**src/rtl/stream_merge_sink_if.sv**
```systemverilog
// Handshake bundle between two result pipelines, the merge sink and its consumer.
// Ports: in_data_N/in_valid_N from pipeline N, out_ready from downstream;
//        out_data/out_src/out_valid to downstream, stall/overflow_err to both pipelines.
interface stream_merge_sink_if;
   logic [31:0] in_data_1;
   logic        in_valid_1;
   logic [31:0] in_data_2;
   logic        in_valid_2;
   logic        out_ready;
   logic [31:0] out_data;
   logic        out_src;
   logic        out_valid;
   logic        stall;
   logic        overflow_err;

   // Sink side: the merge block itself.
   modport slave (
      input  in_data_1, in_valid_1, in_data_2, in_valid_2, out_ready,
      output out_data, out_src, out_valid, stall, overflow_err
   );

   // Driver side: pipelines plus downstream consumer (or a testbench).
   modport master (
      output in_data_1, in_valid_1, in_data_2, in_valid_2, out_ready,
      input  out_data, out_src, out_valid, stall, overflow_err
   );
endinterface

```
**src/rtl/stream_merge_sink.sv**
```systemverilog
// Merges two 32-bit result streams through per-source FIFOs into one registered output.
// Ports: clk, reset (sync, active-high), bus (stream_merge_sink_if.slave).
// Latency: word written at edge t reaches out_data after edge t+1; stall asserted from next-state counts.
module stream_merge_sink #(
   parameter int DEPTH      = 4,
   parameter int HIGH_WATER = DEPTH - 1
) (
   input  logic                clk,
   input  logic                reset,
   stream_merge_sink_if.slave  bus
);

   localparam int AW = $clog2(DEPTH);
   localparam int CW = AW + 1;
   localparam logic [CW-1:0] FULL_CNT = CW'(DEPTH);
   localparam logic [CW-1:0] HW_CNT   = CW'(HIGH_WATER);
   localparam logic [AW-1:0] PTR_ONE  = AW'(1);

   logic [31:0]   mem_1 [DEPTH];
   logic [31:0]   mem_2 [DEPTH];
   logic [AW-1:0] wr_ptr_1, rd_ptr_1, wr_ptr_2, rd_ptr_2;
   logic [CW-1:0] count_1, count_2, next_count_1, next_count_2;
   logic          last_grant;   // 0 = source 1 granted last, 1 = source 2

   logic ne_1, ne_2, full_1, full_2, load;
   logic pop_1, pop_2, push_1, push_2, drop;

   always_comb begin
      ne_1   = (count_1 != '0);
      ne_2   = (count_2 != '0);
      full_1 = (count_1 == FULL_CNT);
      full_2 = (count_2 == FULL_CNT);
      load   = !bus.out_valid || bus.out_ready;
      // Round-robin: under contention grant the source not served last.
      pop_1  = load && ne_1 && (!ne_2 ||  last_grant);
      pop_2  = load && ne_2 && (!ne_1 || !last_grant);
      // A full FIFO still accepts when the same edge pops it.
      push_1 = bus.in_valid_1 && (!full_1 || pop_1);
      push_2 = bus.in_valid_2 && (!full_2 || pop_2);
      drop   = (bus.in_valid_1 && !push_1) || (bus.in_valid_2 && !push_2);
      next_count_1 = count_1 + {{AW{1'b0}}, push_1} - {{AW{1'b0}}, pop_1};
      next_count_2 = count_2 + {{AW{1'b0}}, push_2} - {{AW{1'b0}}, pop_2};
   end

   // Storage is not reset; counts and pointers alone define what is valid.
   always_ff @(posedge clk) begin
      if (!reset) begin
         if (push_1) mem_1[wr_ptr_1] <= bus.in_data_1;
         if (push_2) mem_2[wr_ptr_2] <= bus.in_data_2;
      end
   end

   always_ff @(posedge clk) begin
      if (reset) begin
         wr_ptr_1         <= '0;
         rd_ptr_1         <= '0;
         wr_ptr_2         <= '0;
         rd_ptr_2         <= '0;
         count_1          <= '0;
         count_2          <= '0;
         last_grant       <= 1'b1;
         bus.out_valid    <= 1'b0;
         bus.out_data     <= '0;
         bus.out_src      <= 1'b0;
         bus.stall        <= 1'b0;
         bus.overflow_err <= 1'b0;
      end else begin
         if (push_1) wr_ptr_1 <= wr_ptr_1 + PTR_ONE;
         if (push_2) wr_ptr_2 <= wr_ptr_2 + PTR_ONE;
         if (pop_1)  rd_ptr_1 <= rd_ptr_1 + PTR_ONE;
         if (pop_2)  rd_ptr_2 <= rd_ptr_2 + PTR_ONE;
         count_1 <= next_count_1;
         count_2 <= next_count_2;

         if (load) begin
            bus.out_valid <= pop_1 || pop_2;
            if (pop_1) begin
               bus.out_data <= mem_1[rd_ptr_1];
               bus.out_src  <= 1'b0;
               last_grant   <= 1'b0;
            end else if (pop_2) begin
               bus.out_data <= mem_2[rd_ptr_2];
               bus.out_src  <= 1'b1;
               last_grant   <= 1'b1;
            end
         end

         bus.stall <= (next_count_1 >= HW_CNT) || (next_count_2 >= HW_CNT);
         if (drop) bus.overflow_err <= 1'b1;
      end
   end

endmodule

```
**src/flat_wrapper.sv**
```systemverilog
// flat-port wrapper written by rule: the top's interface ports become plain ports
module stream_merge_sink_flat 
#(
   parameter int DEPTH      = 4,
   parameter int HIGH_WATER = DEPTH - 1
)
  (clk, reset, bus_in_data_1, bus_in_valid_1, bus_in_data_2, bus_in_valid_2, bus_out_ready, bus_out_data, bus_out_src, bus_out_valid, bus_stall, bus_overflow_err);
  stream_merge_sink_if bus_i ();
  input  logic clk;
  input  logic reset;
  input wire logic [$bits(bus_i.in_data_1)-1:0] bus_in_data_1;
  input wire logic [$bits(bus_i.in_valid_1)-1:0] bus_in_valid_1;
  input wire logic [$bits(bus_i.in_data_2)-1:0] bus_in_data_2;
  input wire logic [$bits(bus_i.in_valid_2)-1:0] bus_in_valid_2;
  input wire logic [$bits(bus_i.out_ready)-1:0] bus_out_ready;
  output wire logic [$bits(bus_i.out_data)-1:0] bus_out_data;
  output wire logic [$bits(bus_i.out_src)-1:0] bus_out_src;
  output wire logic [$bits(bus_i.out_valid)-1:0] bus_out_valid;
  output wire logic [$bits(bus_i.stall)-1:0] bus_stall;
  output wire logic [$bits(bus_i.overflow_err)-1:0] bus_overflow_err;
  assign bus_i.in_data_1 = bus_in_data_1;
  assign bus_i.in_valid_1 = bus_in_valid_1;
  assign bus_i.in_data_2 = bus_in_data_2;
  assign bus_i.in_valid_2 = bus_in_valid_2;
  assign bus_i.out_ready = bus_out_ready;
  assign bus_out_data = bus_i.out_data;
  assign bus_out_src = bus_i.out_src;
  assign bus_out_valid = bus_i.out_valid;
  assign bus_stall = bus_i.stall;
  assign bus_overflow_err = bus_i.overflow_err;
  stream_merge_sink #(.DEPTH(DEPTH), .HIGH_WATER(HIGH_WATER)) u_core (.clk(clk), .reset(reset), .bus(bus_i));
endmodule
```
**config.mk**
```make
export PLATFORM = ihp-sg13g2
export DESIGN_NAME = stream_merge_sink_flat
export DESIGN_NICKNAME = d
export VERILOG_FILES = /design/src/rtl/stream_merge_sink_if.sv /design/src/rtl/stream_merge_sink.sv /design/src/flat_wrapper.sv
export SDC_FILE = /design/constraint.sdc
export NUM_CORES = 1
export LEC_CHECK = 0
export BUFFER_PORTS_ARGS = -buffer_cell sg13g2_buf_4
export CAP_MARGIN = 20
export CORE_MARGIN = 18
export CORE_UTILIZATION = 54
export CTS_CLUSTER_DIAMETER = 100
export CTS_CLUSTER_SIZE = 4
export DETAILED_ROUTE_END_ITERATION = 6
export GPL_ROUTABILITY_DRIVEN = 0
export PLACE_DENSITY = 0.87
export SLEW_MARGIN = 0
export SYNTH_ARGS = -nofsm -noshare
export SYNTH_HDL_FRONTEND = slang
export SYNTH_SLANG_ARGS = --single-unit
```
**constraint.sdc**
```tcl
create_clock -name clk -period 1.4 [get_ports clk]
set_input_delay 0.21 -clock clk [delete_from_list [all_inputs] [get_ports clk]]
set_output_delay 0.21 -clock clk [all_outputs]
set_load 0.05 [all_outputs]
```
Word-level counts from Yosys, hierarchy flattened
Memory sizes are Yosys's and may differ from the RTL's. A register that Yosys moved wholly into a read port is not among the register bits. Index checks and enable logic that the tools add are counted.

Add/subtract/negate cells: 8. $mul: 0. Div/mod/pow operators: 0. Order comparisons: 2. Equal/unequal tests: 2. Shifts and indexed selects: 0. Muxes and demuxes: 14. Bitwise gates (word level): 0. Reduce and logical (&&, ||, !) cells: 28.

Operator list (count): 32-bit two-way mux (2); 2-bit by 1-bit adder with 2-bit output (second input constant) (4); 1-bit logical AND (8); 1-bit zero test (8); 1-bit logical OR (8); 1-bit two-way mux (8); 2-bit two-way mux (4); 3-bit by 1-bit adder with 3-bit output (2); 3-bit == test (second input constant) (2); 3-bit by 2-bit greater-or-equal comparator with 1-bit output (second input constant) (2); 3-bit nonzero test (2); 3-bit by 1-bit subtractor with 3-bit output (2); 2-bit AND reduction (1); 2-bit nonzero test (1).

Flip-flop bits (word level): 51. Latch bits: 0. Memory bits (writable): 256. Memory bits (read-only): 0. Bits of input ports: 69. Output and inout port bits: 36. Word-level logic and storage cells: 68. Memories: 2.

Memories: u_core.mem_1 (words 4, bits a word 32, rd ports 1, clocked after memory_dff 1, write ports 1, RTL line stream_merge_sink.sv:19) `logic [31:0] mem_1 [DEPTH];`; u_core.mem_2 (words 4, bits a word 32, rd ports 1, clocked after memory_dff 1, write ports 1, RTL line stream_merge_sink.sv:20) `logic [31:0] mem_2 [DEPTH];`.

Logic depth before layout (Yosys ltp)
Word-level depth: 10. Depth in mapped cells: 9.

Least setup slack after synthesis
OpenSTA, ideal clock, no wires.

Path kind: flip-flop to flip-flop. Start point: reg, netlist name u_core.bus.out_valid. End point: mem u_core.mem_2[1][10]. Setup time: 0.122 ns. Data arrival time: 1.232 ns. Data required time: 1.278 ns. Path slack: 0.046 ns. Cell stages (with the launch flop): 8. Buffers on the path: 2. Cell sequence: dfrbpq_1 -> nor2b_2 -> a21oi_2 -> o21ai_1 -> or4_1 -> buf_8 -> buf_16 -> mux2_1.

Word-level cells in the longest chain between the ends: 9.

Ends and longest elaborated chain: 1-bit zero test (RTL line stream_merge_sink.sv:33) `load = !bus.out_valid || bus.out_ready;`; 1-bit logical OR (RTL line stream_merge_sink.sv:33); 1-bit logical AND (2 in a row) (RTL line stream_merge_sink.sv:36) `pop_2 = load && ne_2 && (!ne_1 || !last_grant);`; 1-bit logical OR (RTL line stream_merge_sink.sv:39) `push_2 = bus.in_valid_2 && (!full_2 || pop_2);`; 1-bit logical AND (RTL line stream_merge_sink.sv:39); 1-bit two-way mux (RTL line stream_merge_sink.sv:49) `if (push_2) mem_2[wr_ptr_2] <= bus.in_data_2;`; 1-bit two-way mux (RTL line stream_merge_sink.sv:47) `if (!reset) begin`; 1-bit two-way mux (implied by the code) (RTL line stream_merge_sink.sv:49); end, declared (RTL line stream_merge_sink.sv:20).

Every way passes these cells.

Worst setup path after layout
Start point: reg u_core.count_2[0]. End point: mem u_core.mem_2[1][14].

Word-level cells in the longest chain between the ends: 8. Elaborated cells on any way between the ends: 10. Classes of those cells: eq/ne (1); mux (3); reduce/logical (6).

Ends and longest elaborated chain: start, declared (RTL line stream_merge_sink.sv:22) `logic [CW-1:0] count_1, count_2, next_count_1, next_count_2;`; start signal, assigned (RTL line stream_merge_sink.sv:73) `count_2 <= next_count_2;`; 3-bit nonzero test (RTL line stream_merge_sink.sv:30) `ne_2 = (count_2 != '0);`; 1-bit logical AND (2 in a row) (RTL line stream_merge_sink.sv:36); 1-bit logical OR * (RTL line stream_merge_sink.sv:39); 1-bit logical AND * (RTL line stream_merge_sink.sv:39); 1-bit two-way mux * (RTL line stream_merge_sink.sv:49); 1-bit two-way mux * (RTL line stream_merge_sink.sv:47); 1-bit two-way mux (implied by the code) * (RTL line stream_merge_sink.sv:49).

Mark *: on every way between the ends. The rest lies on a longest branch, timed or not.

==> impl_metrics.env <==
export IMPL_outcome="finished with violations"
export IMPL_violations="max-fanout violations, negative setup slack"
export IMPL_path_buf_inv=7
export IMPL_critPathTopFamily="buffers and inverters"
export IMPL_syn_avg_cell_area_sq_um=26.8
export IMPL_antenna_found_initial=0
export IMPL_io_buffers=104
export IMPL_cp_start_kind="register"
export IMPL_ir_drop_v=0.0114
export IMPL_crit_arrival_ns=1.78
export IMPL_ys_seq_elements=311
export IMPL_firstDrtPassIters=5
export IMPL_post_drt_via_cell_ratio=6.62
export IMPL_fp_coreArea_sq_um=47100
export IMPL_initial_core_util_pct=54.9
export IMPL_die_y_um=255
export IMPL_power_density_nw_per_um2=952
export IMPL_max_freq_mhz=667
export IMPL_critical_path_class="reg -> reg"
export IMPL_drt_iter0_markers=975
export IMPL_fin_worst_skew_ns=0.0217
export IMPL_grt_total_usage_pct=11.0
export IMPL_p_total_mw=34.5
export IMPL_pin_count=105
export IMPL_seq_area_sq_um=15200
export IMPL_setup_violations_final=172
export IMPL_worst_path_max_delay_cell="or4_1"
export IMPL_period_needed_ns=1.50
export IMPL_clockBufferDepth=3
export IMPL_clk_latency_ns=0.41
export IMPL_drv_slew=0
export IMPL_drive_gt1_share_pct=20.1
export IMPL_leakage_nw=1110
export IMPL_crit_fanout=8
export IMPL_fill_cells=1402
export IMPL_relSlewSlack_pct=88.5
export IMPL_cpPeakStageDelay_ns=0.19
export IMPL_ys_types=35
export IMPL_remaining_drc_errors=0
export IMPL_grt_pass1_vias=10462
export IMPL_syn_area_sq_um=25800
export IMPL_yosys_warnings=1
export IMPL_grt_pass1_wl_um=81700
export IMPL_cts_sinks=311
export IMPL_taps=0
export IMPL_rsz0062_at_grt="true"
export IMPL_tns_ns=-5.16
export IMPL_synthToLayoutAreaGrowth_pct=40.2
export IMPL_chipWidth_um=255
export IMPL_hold_viol_final=0
export IMPL_cts_root_buf="buf_8"
export IMPL_cts_tree="done"
export IMPL_layout_nets=1668
export IMPL_num_rows=57
export IMPL_critical_path_required_ns=1.68
export IMPL_grt_overflow_total=0
export IMPL_routedWlPerCell_um=38.7
export IMPL_min_path_type="in -> reg"
export IMPL_drv_fanout=1
export IMPL_clk_pin_slew_ns=0.02
export IMPL_vias=10585
export IMPL_worst_pin_slew_ns=0.289
export IMPL_fin_crit_sh_pct=107
export IMPL_synthCells=964
export IMPL_worst_path_most_repeated_cell="buf_8"
export IMPL_multiInputGateArea_sq_um=9420
export IMPL_drv_cap=0
export IMPL_htreeDepth=4
export IMPL_seq_area_frac_synth_pct=59.0
export IMPL_grt_max_degree=17
export IMPL_dieArea_sq_um=64900
export IMPL_fin_ws_ns=-0.0984
export IMPL_endpoint_kind="register"
export IMPL_num_antenna_cells=0
export IMPL_cts_buffers=95
export IMPL_crit_chain="buf_8, buf_8, buf_16, inv_8, nand3_1, buf_1, o21ai_1, or4_1, buf_8, buf_16, mux2_1"
export IMPL_drt_total_wl_um=62000
export IMPL_drt_antenna_violating_nets=0
export IMPL_hpwl_um=33700
-- logic make-up after synthesis --
| family | count (synthesis) | share of synthesized area, % |
|---|---|---|
| compound gates | 71 | 2.71 |
| xor+xnor | 9 | 0.506 |
| buf+inv | 89 | 4.76 |
| flops | 311 | 59.0 |
| mux | 321 | 27.5 |
| other cells | 1 | 0.0281 |
| simple gates | 162 | 5.55 |
-- final cells by class --
type                       instances  share of cell area [%]
inverter                          10                   0.190
sequential                       311                    42.1
clock buffer                      97                    12.1
timing repair buffer             307                    13.4
multi-input combinational        563                    26.0
clock inverter                     1                  0.0150
tie                              311                    6.23
-- placed cells by master (no fill, tap or decap), types with 4 or more instances in the layout --
cell,Yosys,layout
nor2_2,0,4
inv_1,10,9
buf_16,10,115
mux2_1,256,256
a221oi_1,5,5
buf_1,33,68
nor3_1,32,30
o21ai_1,43,43
a21oi_1,14,14
xnor2_1,8,8
tiehi,1,311
dlygate4sd3_1,0,39
dfrbpq_2,0,7
a22oi_1,4,4
mux4_1,64,64
nand3_1,4,4
nand2b_1,35,32
buf_4,18,114
nand2_1,10,9
buf_2,14,26
nor4_1,5,5
nand4_1,7,7
buf_8,4,42
dfrbpq_1,311,304
nor2_1,52,48
-- path summary, 6_finish.rpt --
path	start	end	slack (ns)	cells past startpoint
hold / removal	bus_in_data_1[9]	u_core.mem_1[0][9]	0.02	2
hold reg to reg	u_core.bus.out_data[12]	u_core.bus.out_data[12]	0.30	2
setup / recovery	u_core.count_2[0]	u_core.mem_2[1][14]	-0.1	11
setup reg to reg	u_core.count_2[0]	u_core.mem_2[1][14]	-0.1	11
-- metrics by stage --
step | hold WS, ns | std cells | setup WS [ns] | instance area, sq um | util [%]
3_5_place_dp | 0.301 | 1414 | 0.00326 | 29900 | 63.5
4_1_cts | 0.000579 | 1545 | -0.0506 | 34800 | 73.9
3_3_place_gp | 0.293 | 1414 | 0.00601 | 29900 | 63.5
2_1_floorplan | 0.293 | 1274 | 0.0461 | 28100 | -
5_1_grt | -0.00131 | 1600 | -0.179 | 36200 | 77.0
6_report | 0.0229 | 1600 | -0.0984 | 36200 | 77.0
-- power by group --
| part | internal (mW) | switching [mW] |
|---|---|---|
| clock | 9.97 | 3.83 |
| sequential | 15.1 | 1.03 |
| combinational | 2.58 | 2.02 |
-- cells in the mapped netlist --
cell type / count / area [sq um]
nor3_2: 1 / 16.3
and2_1: 2 / 18.1
mux2_1: 256 / 4640
mux2_2: 1 / 20.0
buf_2: 14 / 127
nand2b_1: 35 / 318
o21ai_1: 43 / 390
or4_1: 3 / 43.5
and4_1: 1 / 14.5
buf_8: 4 / 94.3
a21o_1: 3 / 38.1
nor2_1: 52 / 377
nor2b_2: 1 / 12.7
a21oi_1: 14 / 127
xor2_1: 1 / 14.5
tiehi: 1 / 7.26
inv_1: 10 / 54.4
nand3b_1: 1 / 12.7
a221oi_1: 5 / 72.6
dfrbpq_1: 311 / 15200
mux4_1: 64 / 2440
nor3_1: 32 / 290
buf_1: 33 / 240
nand4_1: 7 / 76.2
a21oi_2: 2 / 29.0
nor2b_1: 3 / 27.2
nand2_1: 10 / 72.6
buf_16: 10 / 454
xnor2_1: 8 / 116
nor4_1: 5 / 54.4
buf_4: 18 / 261
nand3_1: 4 / 36.3
a22oi_1: 4 / 43.4
or3_1: 3 / 38.1
and3_1: 2 / 25.4
-- metal layers --
metal	part of all wire, %	routed length, um	vias up	track usage, %
Metal1	-	-	4812	-
Metal2	54	33500	5259	29.0
Metal3	40	24700	510	15.8
Metal4	6.1	3770	4	0.521
Metal5	0.061	38	-	0
-- state kept, by name, indices dropped and copies added, names as in the netlist, 2 cells and up, named ones only --
| register | count |
|---|---|
| u_core.bus.out_data | 32 |
| u_core.count_1 | 3 |
| u_core.count_2 | 3 |
| u_core.mem_1 | 128 |
| u_core.mem_2 | 128 |
| u_core.rd_ptr_1 | 2 |
| u_core.rd_ptr_2 | 2 |
| u_core.wr_ptr_1 | 2 |
| u_core.wr_ptr_2 | 2 |
-- repair_timing --
action,4_1_cts,5_1_grt
hold endpoints to repair,53,30
pin swaps,5,14
resized for setup,11,101
hold buffers,23,16
endpoints found under the setup margin,133,234
setup buffers,10,41
No activity file was read; power rests on OpenSTA's default activity.
